**config.mk**
```make
export PLATFORM = asap7
export DESIGN_NAME = mul
export DESIGN_NICKNAME = d
export VERILOG_FILES = /design/src/rtl/mul.sv
export SDC_FILE = /design/constraint.sdc
export NUM_CORES = 1
export LEC_CHECK = 0
export ABC_AREA = 0
export BUFFER_PORTS_ARGS = -buffer_cell BUFx3_ASAP7_75t_R
export CORE_UTILIZATION = 60
export CORNER = BC
export DETAILED_ROUTE_END_ITERATION = 6
export GPL_ROUTABILITY_DRIVEN = 0
export GPL_TIMING_DRIVEN = 0
export PLACE_DENSITY = 0.95
export SYNTH_ARGS = -nofsm -noshare
export SYNTH_HDL_FRONTEND = slang
export SYNTH_SLANG_ARGS = --single-unit
```
**constraint.sdc**
```tcl
# times in ps, capacitances in fF
create_clock -name clk -period 430 [get_ports clk]
set_input_delay 64.5 -clock clk [delete_from_list [all_inputs] [get_ports clk]]
set_output_delay 64.5 -clock clk [all_outputs]
set_load 0.5 [all_outputs]
```
**src/rtl/mul.sv**
```systemverilog
// rtl/mul.sv - shift-and-add sequential multiplier, fixed W-cycle latency (MUL_SIGNED_EN selects two's complement operands)
module mul #(
   parameter int W = 4
) (
   input  logic                     clk,
   input  logic                     rst,
   input  logic                     ld,
   input  logic [W-1:0]             a,
   input  logic [W-1:0]             b,
   output logic [2*W-1:0]           rp,
   output logic [2*W-1:0]           rm,
   output logic [W-1:0]             rq,
   output logic [$clog2(W+1)-1:0]   cnt,
   output logic                     busy,
   output logic                     done
);

   localparam int CW = $clog2(W+1);
   localparam logic [CW-1:0] LAST_CNT = CW'(W-1);

   typedef enum logic [1:0] {
      IDLE = 2'd0,
      RUN  = 2'd1,
      DONE = 2'd2
   } state_t;

   state_t            r_state;
   state_t            w_state_nxt;
   logic [2*W-1:0]    r_rp;
   logic [2*W-1:0]    r_rm;
   logic [W-1:0]      r_rq;
   logic [CW-1:0]     r_cnt;

   logic              w_last;
   logic [2*W-1:0]    w_a_ext;
   logic [2*W-1:0]    w_addend;
   logic [2*W-1:0]    w_rp_nxt;

   // The final iteration is the one that retires the last multiplier bit
   assign w_last = (r_cnt == LAST_CNT);

`ifdef MUL_SIGNED_EN
   // Signed: the multiplier's top bit carries weight -2^(W-1), so the
   // last partial product is subtracted rather than added
   assign w_a_ext  = {{W{a[W-1]}}, a};
   assign w_addend = w_last ? (~r_rm + {{(2*W-1){1'b0}}, 1'b1}) : r_rm;
`else
   assign w_a_ext  = {{W{1'b0}}, a};
   assign w_addend = r_rm;
`endif

   // Accumulate the current partial product only when the retiring bit is set
   assign w_rp_nxt = r_rq[0] ? (r_rp + w_addend) : r_rp;

   // State register
   always_ff @(posedge clk or negedge rst) begin
      if (!rst) begin
         r_state <= IDLE;
      end else begin
         r_state <= w_state_nxt;
      end
   end

   // Next state: a load restarts from any state, RUN ends after W iterations
   always_comb begin
      w_state_nxt = r_state;
      if (ld) begin
         w_state_nxt = RUN;
      end else begin
         case (r_state)
            IDLE:    w_state_nxt = IDLE;
            RUN:     w_state_nxt = w_last ? DONE : RUN;
            DONE:    w_state_nxt = DONE;
            default: w_state_nxt = IDLE;
         endcase
      end
   end

   // Datapath: load on ld, one shift-add step per RUN cycle, hold otherwise
   always_ff @(posedge clk or negedge rst) begin
      if (!rst) begin
         r_rp  <= '0;
         r_rm  <= '0;
         r_rq  <= '0;
         r_cnt <= '0;
      end else if (ld) begin
         r_rp  <= '0;
         r_rm  <= w_a_ext;
         r_rq  <= b;
         r_cnt <= '0;
      end else if (r_state == RUN) begin
         r_rp  <= w_rp_nxt;
         r_rm  <= {r_rm[2*W-2:0], 1'b0};
         r_rq  <= {1'b0, r_rq[W-1:1]};
         r_cnt <= r_cnt + 1'b1;
      end
   end

   assign rp   = r_rp;
   assign rm   = r_rm;
   assign rq   = r_rq;
   assign cnt  = r_cnt;
   assign busy = (r_state == RUN);
   assign done = (r_state == DONE);

endmodule
```
**asap7_excerpts/config.mk**
```make
# From asap7/config.mk (excerpt)
# A value set with ?= is a default, which the design's own settings replace.
export DONT_USE_CELLS          = *x1p*_ASAP7* *xp*_ASAP7*
export DONT_USE_CELLS          += SDF* ICG*
export IO_PLACER_H             ?= M4
export IO_PLACER_V             ?= M5
export MIN_ROUTING_LAYER       ?= M2
export MIN_CLK_ROUTING_LAYER   ?= M4
export MAX_ROUTING_LAYER       ?= M7
```
**asap7_excerpts/tech.lef**
```lef
# From asap7/lef/asap7_tech_1x_201209.lef (excerpt)
LAYER M1
  TYPE ROUTING ;
  DIRECTION VERTICAL ;
  PITCH 0.036 ;
  WIDTH 0.018 ;
END M1
LAYER M2
  TYPE ROUTING ;
  DIRECTION HORIZONTAL ;
  WIDTH 0.018 ;
  PITCH 0.045 0.036 ;
END M2
LAYER M3
  TYPE ROUTING ;
  DIRECTION VERTICAL ;
  PITCH 0.036 ;
  WIDTH 0.018 ;
END M3
LAYER M4
  TYPE ROUTING ;
  DIRECTION HORIZONTAL ;
  PITCH 0.048 ;
  WIDTH 0.024 ;
END M4
LAYER M5
  TYPE ROUTING ;
  DIRECTION VERTICAL ;
  PITCH 0.048 ;
  WIDTH 0.024 ;
END M5
LAYER M6
  TYPE ROUTING ;
  DIRECTION HORIZONTAL ;
  PITCH 0.064 ;
  WIDTH 0.032 ;
END M6
LAYER M7
  TYPE ROUTING ;
  DIRECTION VERTICAL ;
  PITCH 0.064 ;
  WIDTH 0.032 ;
  TYPE ROUTING ;
  DIRECTION VERTICAL ;
END M7
# From asap7/lef/asap7sc7p5t_28_R_1x_220121a.lef (excerpt)
SITE asap7sc7p5t
  CLASS CORE ;
  SIZE 0.054 BY 0.270 ;
END asap7sc7p5t
```
**asap7_excerpts/setRC.tcl**
```tcl
# From asap7/setRC.tcl (excerpt)
# Resistance in kohm and capacitance in fF, per um of wire. Final timing uses extracted values instead.
set_layer_rc -layer M2 -resistance 4.62311E-02 -capacitance 1.84542E-01
set_layer_rc -layer M3 -resistance 3.63251E-02 -capacitance 1.53955E-01
set_layer_rc -layer M4 -resistance 2.03083E-02 -capacitance 1.89434E-01
set_layer_rc -layer M5 -resistance 1.93005E-02 -capacitance 1.71593E-01
set_layer_rc -layer M6 -resistance 1.18619E-02 -capacitance 1.76146E-01
set_layer_rc -layer M7 -resistance 1.25311E-02 -capacitance 1.47030E-01
set_wire_rc -signal -resistance 3.23151E-02 -capacitance 1.73323E-01
set_wire_rc -clock -resistance 5.13971E-02 -capacitance 1.44549E-01
```
**asap7_excerpts/cells.lib**
```liberty
/* An excerpt, not the whole library; the values are those that the flow read. It holds, for a
   selection of cell families, the type with the most instances after synthesis of the first run. It
   also covers part of the worst setup path after synthesis of the first run. Delay tables are given
   for some arcs of that path, cut to the rows and columns near its slews and loads. Where several
   tables fit an arc's edges, the slowest sets its delay; tables that set no delay on this path are
   left out. Units and nominal conditions, the same in each file, are given once. Other cells,
   attributes and tables are omitted. */
/* asap7/lib/NLDM/asap7sc7p5t_AO_RVT_FF_nldm_211120.lib.gz */
library (asap7sc7p5t_AO_RVT_FF_nldm_211120) {
  delay_model : table_lookup;
  capacitive_load_unit (1,ff);
  leakage_power_unit : "1pW";
  time_unit : "1ps";
  voltage_unit : "1V";
  nom_temperature : 0;
  nom_voltage : 0.77;
  operating_conditions (PVT_0P77V_0C) {
    process : 1;
    temperature : 0;
    voltage : 0.77;
  }
  lu_table_template (delay_template_7x7_x1) {
    variable_1 : input_net_transition;
    variable_2 : total_output_net_capacitance;
  }
  cell (AO21x1_ASAP7_75t_R) {
    area : 0.08748;
    leakage_power () {
      value : 82.0151;
    }
    pin (Y) {
      direction : output;
      function : "(A1 * A2) + (B)";
    }
    pin (A1) {
      direction : input;
      capacitance : 0.620008;
    }
    pin (A2) {
      direction : input;
      capacitance : 0.634173;
    }
    pin (B) {
      direction : input;
      capacitance : 0.634463;
    }
  }
  cell (AO221x1_ASAP7_75t_R) {
    area : 0.1458;
    pin (Y) {
      direction : output;
      function : "(A1 * A2) + (B1 * B2) + (C)";
      timing () {
        related_pin : "B2";
        timing_sense : positive_unate;
        timing_type : combinational;
        when : "(A1 * !A2 * B1 * !C)";
        cell_fall (delay_template_7x7_x1) {
          index_1 ("5, 10, 20");
          index_2 ("1.44, 2.88, 5.76");
          values ( \
            "22.1633, 26.4181, 33.8227", \
            "23.3764, 27.6375, 35.0425", \
            "26.3068, 30.5529, 37.9616" \
          );
        }
      }
    }
    pin (A1) {
      direction : input;
      capacitance : 0.524398;
    }
    pin (A2) {
      direction : input;
      capacitance : 0.490212;
    }
    pin (B1) {
      direction : input;
      capacitance : 0.570435;
    }
    pin (B2) {
      direction : input;
      capacitance : 0.537586;
    }
    pin (C) {
      direction : input;
      capacitance : 0.534412;
    }
  }
}
/* asap7/lib/NLDM/asap7sc7p5t_INVBUF_RVT_FF_nldm_220122.lib.gz */
library (asap7sc7p5t_INVBUF_RVT_FF_nldm_211120) {
  cell (INVx1_ASAP7_75t_R) {
    area : 0.04374;
    leakage_power () {
      value : 32.6162;
    }
    pin (Y) {
      direction : output;
      function : "!A";
    }
    pin (A) {
      direction : input;
      capacitance : 0.683716;
    }
  }
}
/* asap7/lib/NLDM/asap7sc7p5t_OA_RVT_FF_nldm_211120.lib.gz */
library (asap7sc7p5t_OA_RVT_FF_nldm_211120) {
  cell (OA211x2_ASAP7_75t_R) {
    area : 0.11664;
    leakage_power () {
      value : 109.87;
    }
    pin (Y) {
      direction : output;
      function : "(A1 * B * C) + (A2 * B * C)";
    }
    pin (A1) {
      direction : input;
      capacitance : 0.541166;
    }
    pin (A2) {
      direction : input;
      capacitance : 0.570419;
    }
    pin (B) {
      direction : input;
      capacitance : 0.437017;
    }
    pin (C) {
      direction : input;
      capacitance : 0.447261;
    }
  }
}
/* asap7/lib/NLDM/asap7sc7p5t_SIMPLE_RVT_FF_nldm_211120.lib.gz */
library (asap7sc7p5t_SIMPLE_RVT_FF_nldm_250407) {
  lu_table_template (delay_template_7x7) {
    variable_1 : input_net_transition;
    variable_2 : total_output_net_capacitance;
  }
  cell (AND4x1_ASAP7_75t_R) {
    area : 0.10206;
    pin (Y) {
      direction : output;
      function : "(A * B * C * D)";
      timing () {
        related_pin : "D";
        timing_sense : positive_unate;
        timing_type : combinational;
        cell_rise (delay_template_7x7) {
          index_1 ("10, 20");
          index_2 ("0.72, 1.44, 2.88");
          values ( \
            "22.1376, 25.022, 29.858", \
            "23.1777, 26.0617, 30.894" \
          );
        }
      }
    }
    pin (A) {
      direction : input;
      capacitance : 0.65759;
    }
    pin (B) {
      direction : input;
      capacitance : 0.613859;
    }
    pin (C) {
      direction : input;
      capacitance : 0.612111;
    }
    pin (D) {
      direction : input;
      capacitance : 0.630056;
    }
  }
  cell (MAJx2_ASAP7_75t_R) {
    area : 0.13122;
    pin (Y) {
      direction : output;
      function : "(A * B) + (A * C) + (B * C)";
      timing () {
        related_pin : "C";
        timing_sense : positive_unate;
        timing_type : combinational;
        when : "(!A * B)";
        cell_fall (delay_template_7x7) {
          index_1 ("20, 40");
          index_2 ("1.44, 2.88");
          values ( \
            "23.2751, 25.8125", \
            "27.2151, 29.8201" \
          );
        }
      }
    }
    pin (A) {
      direction : input;
      capacitance : 0.660089;
    }
    pin (B) {
      direction : input;
      capacitance : 1.2507;
    }
    pin (C) {
      direction : input;
      capacitance : 1.07706;
    }
  }
  cell (NAND2x1_ASAP7_75t_R) {
    area : 0.08748;
    pin (Y) {
      direction : output;
      function : "(!A) + (!B)";
      timing () {
        related_pin : "A";
        timing_sense : negative_unate;
        timing_type : combinational;
        cell_rise (delay_template_7x7) {
          index_1 ("5, 10, 20");
          index_2 ("0.72, 1.44, 2.88");
          values ( \
            "7.75494, 9.7572, 13.6493", \
            "9.39398, 11.4082, 15.3268", \
            "12.2943, 14.6909, 18.764" \
          );
        }
      }
    }
    pin (A) {
      direction : input;
      capacitance : 1.07898;
    }
    pin (B) {
      direction : input;
      capacitance : 1.08055;
    }
  }
  cell (OR2x2_ASAP7_75t_R) {
    area : 0.08748;
    pin (Y) {
      direction : output;
      function : "(A) + (B)";
      timing () {
        related_pin : "A";
        timing_sense : positive_unate;
        timing_type : combinational;
        cell_rise (delay_template_7x7) {
          index_1 ("20, 40, 80");
          index_2 ("1.44, 2.88");
          values ( \
            "18.7859, 21.135", \
            "23.0483, 25.4439", \
            "28.7377, 31.2608" \
          );
        }
      }
    }
    pin (A) {
      direction : input;
      capacitance : 0.574119;
    }
    pin (B) {
      direction : input;
      capacitance : 0.572042;
    }
  }
}
/* asap7/lib/NLDM/asap7sc7p5t_SEQ_RVT_FF_nldm_220123.lib */
library (asap7sc7p5t_SEQ_RVT_FF_nldm_220123) {
  lu_table_template (delay_template_7x7) {
    variable_1 : input_net_transition;
    variable_2 : total_output_net_capacitance;
  }
  cell (DFFASRHQNx1_ASAP7_75t_R) {
    area : 0.37908;
    leakage_power () {
      value : 190.671;
    }
    pin (QN) {
      direction : output;
      function : "IQN";
      timing () {
        related_pin : "CLK";
        timing_sense : non_unate;
        timing_type : rising_edge;
        cell_rise (delay_template_7x7) {
          index_1 ("5, 10, 20");
          index_2 ("0.72, 1.44, 2.88");
          values ( \
            "36.9439, 40.4758, 46.3054", \
            "38.459, 42.001, 47.8334", \
            "41.1668, 44.7092, 50.5411" \
          );
        }
      }
    }
    pin (CLK) {
      direction : input;
      capacitance : 0.503152;
    }
    pin (D) {
      direction : input;
      capacitance : 0.623429;
    }
    pin (RESETN) {
      direction : input;
      capacitance : 0.802909;
    }
    pin (SETN) {
      direction : input;
      capacitance : 1.16446;
    }
    ff (IQN,IQNN) {
      clear : "!SETN";
      clocked_on : "CLK";
      next_state : "!D";
      preset : "!RESETN";
    }
  }
}
```
-- Word-level counts from Yosys, hierarchy flattened
Index checks and enable logic that the tools add are counted.
- register bits after elaboration: 25
- input port bits: 11
- output and inout port bits: 25
- word-level logic and storage cells: 25
- $add $sub $neg: 2
- equal/unequal tests: 3
- muxes and demuxes: 12
- reduce and logical (&&, ||, !) cells: 3
- operators with widths (kind ; count):
    $mux W8 ; 5
    $add A8 B8 Y8 ; 1
    $mux W4 ; 2
    $mux W3 ; 2
    $mux W2 ; 2
    $pmux W2 S2 ; 1
    $reduce_bool A2 Y1 ; 2
    $add A3 B1 Y3 const B ; 1
    $eq A3 B2 Y1 const B ; 1
    $eq A2 B1 Y1 const B ; 1
    $eq A2 B2 Y1 const B ; 1
    $reduce_and A2 Y1 ; 1

-- Logic depth before layout (Yosys ltp)
Gate-level depths: netlist of the first run.
- depth in word-level cells: 4
- depth in mapped cells: 7
- gate-level depth less buffers: 7

-- Least setup slack after synthesis of the first run
No wires, ideal clock.
- path type: register to register
- start point: register r_rm[0] (netlist: rm[0])
- end point: register r_rp[6] (netlist: rp[6])
- library setup time: 14.7 ps
- arrival time: 183.6 ps
- required time: 415.3 ps
- slack: 231.8 ps
- cell stages (with the launch flop): 8
- path buffers: 0
- clock period less this slack: 198.2 ps
- path through: DFFASRHQNx1 > OR2x2 > FAx1 > MAJx2 > AO221x1 > NAND2x1 > AND4x1 > OR5x2
- cells in the longest elaborated chain, start to end: 4
- RTL lines (what ; RTL line ; RTL):
    from (decl) ; 30 ; logic [2*W-1:0] r_rm;
    from (signal assigned) ; 88 ; r_rm <= w_a_ext;
    from (signal assigned) ; 93 ; r_rm <= {r_rm[2*W-2:0], 1'b0};
    $add A8 B8 Y8 ; 53 ; assign w_rp_nxt = r_rq[0] ? (r_rp + w_addend) : r_rp;
    $mux W8 ; 53 ;
    $mux W8 ; 91 ; end else if (r_state == RUN) begin
    $mux W8 ; 86 ; end else if (ld) begin
    to (signal assigned) ; 92 ; r_rp <= w_rp_nxt;
    to (decl) ; 29 ; logic [2*W-1:0] r_rp;
No other way between the ends. The select of a mux whose other input is x is not followed.
A chain may end at the register's enable or synchronous reset.

-- Final worst setup path of the first run
- start point: register r_state[0]
- end point: output busy
- cells in the longest elaborated chain, start to end: 1
- RTL lines (what ; RTL line ; RTL):
    from (decl) ; 27 ; state_t r_state;
    from (signal assigned) ; 60 ; r_state <= w_state_nxt;
    $eq A2 B1 Y1 ; 103 ; assign busy = (r_state == RUN);
    to (decl) ; 14 ; output logic busy,
No other way between the ends.

-- Cells and area after synthesis of the first run, for the excerpt's cell types
- instances and area (cell type ; count ; area (µm²)):
    INVx1 ; 26 ; 1.137
    DFFASRHQNx1 ; 25 ; 9.477
    AO21x1 ; 22 ; 1.925
    OA211x2 ; 10 ; 1.166
    MAJx2 ; 5 ; 0.656
    AND4x1 ; 5 ; 0.510
    NAND2x1 ; 5 ; 0.437
    OR2x2 ; 3 ; 0.262
    AO221x1 ; 1 ; 0.146
    other types (25) ; 70 ; 7.596
    total ; 172 ; 23.313

-- Worst setup path after synthesis of the first run, arc by arc
No wires, ideal clock.
- path type: register to register
- launch clock arrival: 0.0 ps
- arcs (cell type ; timing arc ; edge in and out ; slew at the input (ps) ; load capacitance (fF) ; cell delay (ps)):
    DFFASRHQNx1 ; CLK->QN ; rise->rise ; 0.0 ; 2.80 ; 44.5
    OR2x2 ; A->Y ; rise->rise ; 26.9 ; 1.65 ; 20.6
    FAx1 ; CI->CON ; rise->fall ; 9.0 ; 2.00 ; 17.5
    MAJx2 ; C->Y ; fall->fall ; 33.2 ; 1.61 ; 26.2
    AO221x1 ; B2->Y ; fall->fall ; 9.3 ; 2.06 ; 25.0
    NAND2x1 ; A->Y ; fall->rise ; 15.3 ; 1.26 ; 12.6
    AND4x1 ; D->Y ; rise->rise ; 14.4 ; 0.51 ; 21.8
    OR5x2 ; B->Y ; rise->rise ; 9.6 ; 0.62 ; 15.4
- arrival time: 183.6 ps
- required time: 415.3 ps
- slack: 231.8 ps

==> results_dict.tcl, run 1 <==
set metrics [dict create \
    drive_gt1_share_pct 40.43 \
    cp-end-kind "output port" \
    grt_first_pass_wirelength_um 742 \
    yosysWarnings 1 \
    grt-ovfl-total 0 \
    fp.coreArea_um2 36.57 \
    clk_path_buf_depth 2 \
    maxSlewHeadroom_pct 81.83 \
    pre_cts_ws_ps 223.7 \
    cp_slowest_cell "DFFASRHQNx1" \
    max_stage_delay_ps 64 \
    synth.distinct_cells 34 \
    routedWlPerCell_um 1.620 \
    syn_inst 172 \
    first_pass_iters 3 \
    clock_sinks 25 \
    htreeDepth 1 \
    m4_length_um 58 \
    ant_nets 0 \
    maxCapViolations 0 \
    initial_core_util_pct 63.75 \
    slew_viol_final 0 \
    irDropWorstVdd_mv 3.712 \
    fin_setup_tns_ps 0 \
    hold_path_class "in -> async" \
    vias 1779 \
    first_global_vias 1780 \
    first_iter_violations 16 \
    holdBufCountCts 0 \
    cts-resized-gates 0 \
    drt_wl_total_um 452 \
    critPathLaunchType "flop" \
    power_density_nw_per_um2 12860 \
    synth-seq-cells 25 \
    worst_pin_slew_ps 58.14 \
    nNetsFinal 248 \
    io_pins 36 \
    finalHoldViolCount 0 \
    die_x_um 8.233 \
    vias_per_cell 6.376 \
    min_period_ps 235.0 \
    wl_m3_um 241 \
    cts_setup_buffers 0 \
    route.detailed.drc 0 \
    fin_skew_ps 4.338 \
    cp_cell_sequence "INVx4 > NAND2x1 > INVx1 > BUFx3" \
    path_class "reg -> out" \
    rsz0062_at_grt "false" \
    cp_data_required_time_ps 366 \
    ys_seq_area_share_pct 40.65 \
    drt-m2-wl_um 129 \
    fmax_mhz 4255 \
    numCtsBuffers 3 \
    clock_latency_ps 37 \
    portBuffers 35 \
    synthesis.area_um2 23.31 \
    yosys.area.top_type "DFFASRHQNx1" \
    avgSynthCellArea_um2 0.1355 \
    crit_fanout 9 \
    placementRows 22 \
    finalCritPeriodShare_pct 54.65 \
    hpwlAfterDp_um 359.3 \
    cts_tree "done" \
    setup_viol 0 \
    yosysTopAreaCellShare_pct 40.65 \
    grt_use_total_pct 8.656 \
    die_area_um2 67.78 \
    layout_setup_ws_ps 195.0 \
    p_leak_nw 16.34 \
    cts_root_buf "BUFx2" \
    outcome "complete, no violations" \
    synth_area_leaders "DFFASRHQNx1, AO21x1, OA211x2, INVx1, XNOR2x2" \
    crit_arrival_ps 171 \
    path_clk_slew_ps 28 \
    diodes 0 \
    area_growth_pct 24.39 \
    die_y_um 8.233 \
    grt_max_degree 26 \
]
-- layout by cell type, fill, tap and decap left out, drive strengths merged, types with 3 or more instances in the layout --
cell       instances
TIEHI             25
AO21              22
AND4               5
AND5               3
OR2                3
OR3                9
AND3               9
MAJ                5
AOI21              3
XNOR2              8
NAND2              5
BUF               47
AND2              10
INV               30
OA21               6
DFFASRHQN         25
OA211             10
-- critical path: cells and delay by family, from the launching register on --
| kind | cells | cell delay (ps) |
|---|---|---|
| flip-flops | 1 | 64 |
| AND/OR/NAND/NOR | 1 | 15 |
| buffers and inverters | 3 | 53 |
-- final cells by class --
class,count,area (um^2)
multi-input combinational,108,11.55
sequential,25,9.477
fill,182,7.567
timing repair buffer,35,3.062
inverter,30,1.400
tap,44,1.283
tie,25,1.094
buffer,8,0.8456
clock buffer,4,0.2916
-- worst paths after layout --
check / start / cells after the start / endpoint / slack [ps]
worst max-delay path: r_state[0]$_DFF_PN0_ / 4 / busy / 195
worst min-delay path: rst / 1 / cnt[0]$_DFFE_PN0P_ / 27
worst max register to register: rm[0]$_DFFE_PN0P_ / 7 / rp[6]$_DFFE_PN0P_ / 216
worst min register to register: rp[5]$_DFFE_PN0P_ / 2 / rp[5]$_DFFE_PN0P_ / 57
max in group asynchronous: rst / 1 / rp[4]$_DFFE_PN0P_ / 386
min in group clk: b[1] / 2 / rq[1]$_DFFE_PN0P_ / 34
-- kinds of logic (layout without fill, tap and decap cells) --
| family | Yosys count | after routing | synth area share [%] |
|---|---|---|---|
| AOI/OAI and AO/OA | 47 | 47 | 21.20 |
| other | 1 | 25 | 0.1876 |
| xor gates and xnor gates | 8 | 8 | 5.691 |
| DFF | 25 | 25 | 40.65 |
| adders and majority gates | 6 | 6 | 3.690 |
| buffers and inverters | 38 | 77 | 9.631 |
| and+or+nand+nor | 47 | 47 | 18.95 |
-- power by group --
group / leakage, nW / internal (W) / switching (W)
clock network: 0.174 / 0.0000125 / 0.0000258
logic: 13.4 / 0.000118 / 0.0000888
registers: 2.72 / 0.0000991 / 0.0000288
-- metrics by stage --
step | area [um^2] | total power, W | util (%) | hold WS (ps) | cells
4_1_cts | 29.00 | 0.0003731 | 79.31 | 28.45 | 279
6_report | 29.00 | 0.0003728 | 79.31 | 27.30 | 279
2_1_floorplan | 24.36 | 0.0002823 | - | 47.60 | 196
5_1_grt | 29.00 | 0.0003859 | 79.31 | 26.54 | 279
3_5_place_dp | 28.71 | 0.0003358 | 78.51 | 56.19 | 275
3_3_place_gp | 28.71 | 0.0003326 | 78.51 | 55.93 | 275
-- per-layer routing --
metal | vias to the layer above | part of all wire [%] | GRT usage (%)
M5 | 0 | 4.9 | 3.673
M6 | 0 | 0 | 0
M3 | 140 | 53 | 19.42
M2 | 933 | 29 | 15.99
M4 | 25 | 13 | 3.071
M7 | - | 0 | 0
M1 | 681 | - | -
-- synth_stat cells --
cell,n
OA21x2,6
TIEHIx1,1
OR4x2,1
AO21x1,22
OA22x2,1
INVx4,1
MAJx2,5
FAx1,1
INVx2,3
INVx1,26
OA211x2,10
XNOR2x1,3
AND5x1,3
OR5x2,1
AND4x1,5
AOI21x1,3
XNOR2x2,5
BUFx6f,3
AO22x1,1
AO32x1,1
OR3x1,9
OR2x2,3
BUFx4f,1
AND2x2,9
AND3x2,1
BUFx2,4
AND3x1,8
NOR2x1,1
AO221x1,1
DFFASRHQNx1,25
AND2x4,1
AO211x2,1
OAI21x1,1
NAND2x1,5
-- state kept, by name, summed over array words and instances, names as in the netlist --
register and count:
rm 8, r_state 2, rp 8, cnt 3, rq 4
(Power assumes the default switching activity.)
==> run 2: changes to the inputs <==
--- a/config.mk
+++ b/config.mk
@@ -7,12 +7,12 @@
 export LEC_CHECK = 0
 export ABC_AREA = 0
 export BUFFER_PORTS_ARGS = -buffer_cell BUFx3_ASAP7_75t_R
-export CORE_UTILIZATION = 60
+export CORE_UTILIZATION = 55
 export CORNER = BC
 export DETAILED_ROUTE_END_ITERATION = 6
 export GPL_ROUTABILITY_DRIVEN = 0
 export GPL_TIMING_DRIVEN = 0
-export PLACE_DENSITY = 0.95
+export PLACE_DENSITY = 0.89
 export SYNTH_ARGS = -nofsm -noshare
 export SYNTH_HDL_FRONTEND = slang
 export SYNTH_SLANG_ARGS = --single-unit
==> constraint.sdc (replaced) <==
# times in ps, capacitances in fF
create_clock -name clk -period 231 [get_ports clk]
set_input_delay 34.65 -clock clk [delete_from_list [all_inputs] [get_ports clk]]
set_output_delay 34.65 -clock clk [all_outputs]
set_load 0.5 [all_outputs]
==> results_dict.tcl, run 2 (synthesis gave the netlist of run 1 again) <==
set metrics [dict create \
    fmax_mhz 4711 \
    worst_pin_slew_ps 59.43 \
    cts-resized-gates 0 \
    die_y_um 8.510 \
    clk_path_buf_depth 2 \
    die_x_um 8.510 \
    route.detailed.drc 0 \
    power.share.clock_pct 10.5 \
    cts_tree "done" \
    rr_worst_depth 7 \
    maxSlewHeadroom_pct 81.43 \
    irDropWorstVdd_mv 7.073 \
    drive_gt1_share_pct 40.68 \
    switching_share_pct 38.30 \
    drt_wl_total_um 445 \
    clock_sinks 25 \
    path_class "reg -> reg" \
    maxCapViolations 0 \
    initial_core_util_pct 57.93 \
    io_pins 36 \
    r2r-start "rm[0]$_DFFE_PN0P_" \
    r2r_slack_ps 19 \
    power.switching_w 0.0002653 \
    nNetsFinal 249 \
    design_area_um2 29.13 \
    portBuffers 35 \
    hpwlAfterDp_um 350.7 \
    grt_use_total_pct 8.372 \
    outcome "complete, no violations" \
    ant_nets 0 \
    routedWlPerCell_um 1.578 \
    fin_setup_tns_ps 0 \
    fin_skew_ps 3.522 \
    vias 1789 \
    cp-end-kind "flop" \
    place_area_um2 28.77 \
    first_global_vias 1805 \
    crit_end "rp[6]$_DFFE_PN0P_" \
    p_leak_nw 16.38 \
    total_power_w 0.0006928 \
    setup_viol 0 \
    slew_viol_final 0 \
    p_seq_share_pct 34.3 \
    placementRows 23 \
    rsz0062_at_grt "false" \
    layout_common_cells "BUFx3, INVx1, DFFASRHQNx1, TIEHIx1, AO21x1" \
    fp.coreArea_um2 40.24 \
    finalHoldViolCount 0 \
    first_pass_iters 3 \
    power_density_nw_per_um2 23780 \
    grt_first_pass_wirelength_um 761 \
    die_area_um2 72.42 \
    cp_data_required_time_ps 256 \
    min_period_ps 212.3 \
    crit_arrival_ps 237 \
    critPathLaunchType "flop" \
    hold_slack_ps 4.738 \
    clock_latency_ps 37 \
    first_iter_violations 41 \
    crit_fanout 4 \
    cts_setup_buffers 0 \
    grt-ovfl-total 0 \
    grt_max_degree 26 \
    cts_root_buf "BUFx2" \
    vias_per_cell 6.344 \
    startpoint "rm[0]$_DFFE_PN0P_" \
    p_int_w 0.0004274 \
    path_clk_slew_ps 31 \
    diodes 0 \
    htreeDepth 1 \
    holdBufCountCts 1 \
    hold_start "a[1]" \
    combinationalPowerShare_pct 55.2 \
    finalCritPeriodShare_pct 91.89 \
    r2r_end "rp[6]$_DFFE_PN0P_" \
    numCtsBuffers 3 \
    fin_util_pct 72.39 \
    final_common_cell "BUFx3" \
    hold_path_class "in -> reg" \
    area_growth_pct 24.96 \
]
## run 2: cell types whose count changed in the layout (fill, tap and decap cells not counted), sizes merged
cell  before  now
BUF       47   48
## run 2: routing by layer
layer	vias up	track usage [%]	wire, um
M1	684	-	-
M2	966	16.66	146
M3	119	18.23	229
M4	20	3.633	56
M5	0	2.188	14
M6	0	0	0
M7	-	0	0
## run 2: area by class of cell
cell class | instances | area (um^2)
Buffer | 8 | 0.8456
Clock buffer | 4 | 0.2916
Fill cell | 224 | 11.11
Inverter | 30 | 1.400
Multi-Input combinational cell | 108 | 11.55
Sequential cell | 25 | 9.477
Tap cell | 46 | 1.341
Tie cell | 25 | 1.094
Timing Repair Buffer | 36 | 3.135
## run 2: through the flow
stage | setup slack, ps | cells
floorplan | 32.76 | 196
CTS | 18.76 | 282
global route | 13.80 | 282
finish | 18.74 | 282
detailed placement | 23.78 | 277
global placement | 25.24 | 277
## run 2: worst min-delay path by stage
stage | slack, ps | end | cells after the start
final | 5 | rm[1]$_DFFE_PN0P_ | 2
after global routing | 4 | rm[1]$_DFFE_PN0P_ | 2
after CTS | 5 | rq[1]$_DFFE_PN0P_ | 2
after detailed placement | 41 | rp[6]$_DFFE_PN0P_ | 1
after global placement | 41 | rp[6]$_DFFE_PN0P_ | 1
after floorplan | 18 | cnt[0]$_DFFE_PN0P_ | 0
## run 2: power groups by stage
stage	logic [W]	registers (W)	clock network [W]
3_5_place_dp	0.000383	0.000242	0
2_1_floorplan	0.000290	0.000236	0
4_1_cts	0.000384	0.000238	0.0000724
6_report	0.000382	0.000238	0.0000725
5_1_grt	0.000402	0.000242	0.0000758
3_3_place_gp	0.000380	0.000241	0
## run 2: critical path, stage by stage, from the launching register on
cell and delay, ps:
DFFASRHQNx1 54, OR2x2 22, FAx1 18, MAJx2 27, AO221x1 26, NAND2x1 14
AND4x1 22, OR5x2 16
==> run 3: changes to the inputs <==
--- a/config.mk
+++ b/config.mk
@@ -7,12 +7,12 @@
 export LEC_CHECK = 0
 export ABC_AREA = 0
 export BUFFER_PORTS_ARGS = -buffer_cell BUFx3_ASAP7_75t_R
-export CORE_UTILIZATION = 55
+export CORE_UTILIZATION = 60
 export CORNER = BC
 export DETAILED_ROUTE_END_ITERATION = 6
 export GPL_ROUTABILITY_DRIVEN = 0
 export GPL_TIMING_DRIVEN = 0
-export PLACE_DENSITY = 0.89
+export PLACE_DENSITY = 0.95
 export SYNTH_ARGS = -nofsm -noshare
 export SYNTH_HDL_FRONTEND = slang
 export SYNTH_SLANG_ARGS = --single-unit
==> constraint.sdc (replaced) <==
# times in ps, capacitances in fF
create_clock -name clk -period 250 [get_ports clk]
set_input_delay 37.5 -clock clk [delete_from_list [all_inputs] [get_ports clk]]
set_output_delay 37.5 -clock clk [all_outputs]
set_load 0.5 [all_outputs]
==> results_dict.tcl, run 3 (synthesis gave the netlist of run 1 again) <==
set metrics [dict create \
    outcome "complete, no violations" \
    maxCapViolations 0 \
    drive_gt1_share_pct 40.68 \
    io_pins 36 \
    ant_nets 0 \
    hpwlAfterDp_um 359.3 \
    cts_root_buf "BUFx2" \
    clk_path_buf_depth 2 \
    grt_use_total_pct 8.656 \
    finalCritPeriodShare_pct 85.43 \
    layout_setup_ws_ps 36.42 \
    fmax_mhz 4682 \
    portBuffers 35 \
    nNetsFinal 249 \
    cts_setup_buffers 0 \
    area_growth_pct 24.71 \
    grt-ovfl-total 0 \
    fillers 182 \
    die_y_um 8.233 \
    maxSlewHeadroom_pct 82.27 \
    vias 1781 \
    crit_arrival_ps 238 \
    clock_sinks 25 \
    cts_tree "done" \
    first_iter_violations 27 \
    initial_core_util_pct 63.75 \
    critPathLaunchType "flop" \
    p_leak_nw 16.38 \
    crit_fanout 4 \
    htreeDepth 1 \
    path_class "reg -> reg" \
    first_global_vias 1780 \
    grt_first_pass_wirelength_um 742 \
    slew_viol_final 0 \
    fin_setup_tns_ps 0 \
    power_density_nw_per_um2 22060 \
    route.detailed.drc 0 \
    routedWlPerCell_um 1.604 \
    path_clk_slew_ps 31 \
    pre_cts_ws_ps 43.70 \
    placementRows 22 \
    fin_util_pct 79.51 \
    fin_skew_ps 4.268 \
    cp-end-kind "flop" \
    die_area_um2 67.78 \
    grt_max_degree 26 \
    hold_path_class "in -> reg" \
    finalHoldViolCount 0 \
    vias_per_cell 6.361 \
    diodes 0 \
    first_pass_iters 2 \
    cts-resized-gates 0 \
    worst_pin_slew_ps 56.73 \
    drt_wl_total_um 449 \
    min_period_ps 213.6 \
    setup_viol 0 \
    numCtsBuffers 3 \
    die_x_um 8.233 \
    holdBufCountCts 0 \
    irDropWorstVdd_mv 6.376 \
    fp.coreArea_um2 36.57 \
    final_common_cell "BUFx3" \
    rsz0062_at_grt "false" \
    layout_common_cells "BUFx3, INVx1, DFFASRHQNx1, TIEHIx1, AO21x1" \
    cp_data_required_time_ps 275 \
    clock_latency_ps 38 \
]
[run 3: cell counts in the layout (fill, tap and decap cells not counted)]
Identical to the previous run, type by type.
[run 3: stage by stage]
step / area (um^2) / hold WS, ps / std cells / power [W]
floorplan: 24.36 / 20.60 / 196 / 0.0004856
global placement: 28.71 / 43.36 / 275 / 0.0005720
detailed placement: 28.71 / 43.74 / 275 / 0.0005776
CTS: 29.00 / 1.449 / 279 / 0.0006418
global route: 29.07 / 5.873 / 280 / 0.0006641
finish: 29.07 / 7.166 / 280 / 0.0006415
[run 3: critical path: stages (launching register included)]
cell and delay [ps]:
DFFASRHQNx1 53, OR2x2 21, FAx1 18, MAJx2 27, AO221x1 27, NAND2x1 14
AND4x1 23, OR5x2 15
[run 3: final cells by class]
type	count	area (um^2)	area share, %
repair buffers	36	3.135	10.78
plain buffers	8	0.8456	2.909
well taps	44	1.283	4.413
multi-input cells	108	11.55	39.72
clock buffers	4	0.2916	1.003
inverters	30	1.400	4.814
flip-flops and latches	25	9.477	32.60
tie cells	25	1.094	3.761
[run 3: path summary, 6_finish.rpt]
path,start,end,slack (ps),depth (start not counted)
setup / recovery,rm[0]$_DFFE_PN0P_,rp[6]$_DFFE_PN0P_,36,7
hold / removal,b[1],rq[1]$_DFFE_PN0P_,7,2
setup reg to reg,rm[0]$_DFFE_PN0P_,rp[6]$_DFFE_PN0P_,36,7
hold reg to reg,rp[5]$_DFFE_PN0P_,rp[5]$_DFFE_PN0P_,57,2
max in group asynchronous,rst,rp[4]$_DFFE_PN0P_,222,2
min in group asynchronous,rst,cnt[0]$_DFFE_PN0P_,11,2
[run 3: per-layer routing]
layer  GRT usage (%)  up-vias  wire, um
M7                 0        -         0
M1                 -      683         -
M4             3.071       25        57
M2             15.99      930       128
M5             3.673        0        23
M3             19.42      143       240
M6                 0        0         0
[run 3: where the power goes]
group	total, W	leakage (nW)	internal [W]	switching [W]
logic	0.000355	13.5	0.000203	0.000152
registers	0.000220	2.72	0.000171	0.0000494
clock network	0.0000664	0.174	0.0000215	0.0000449
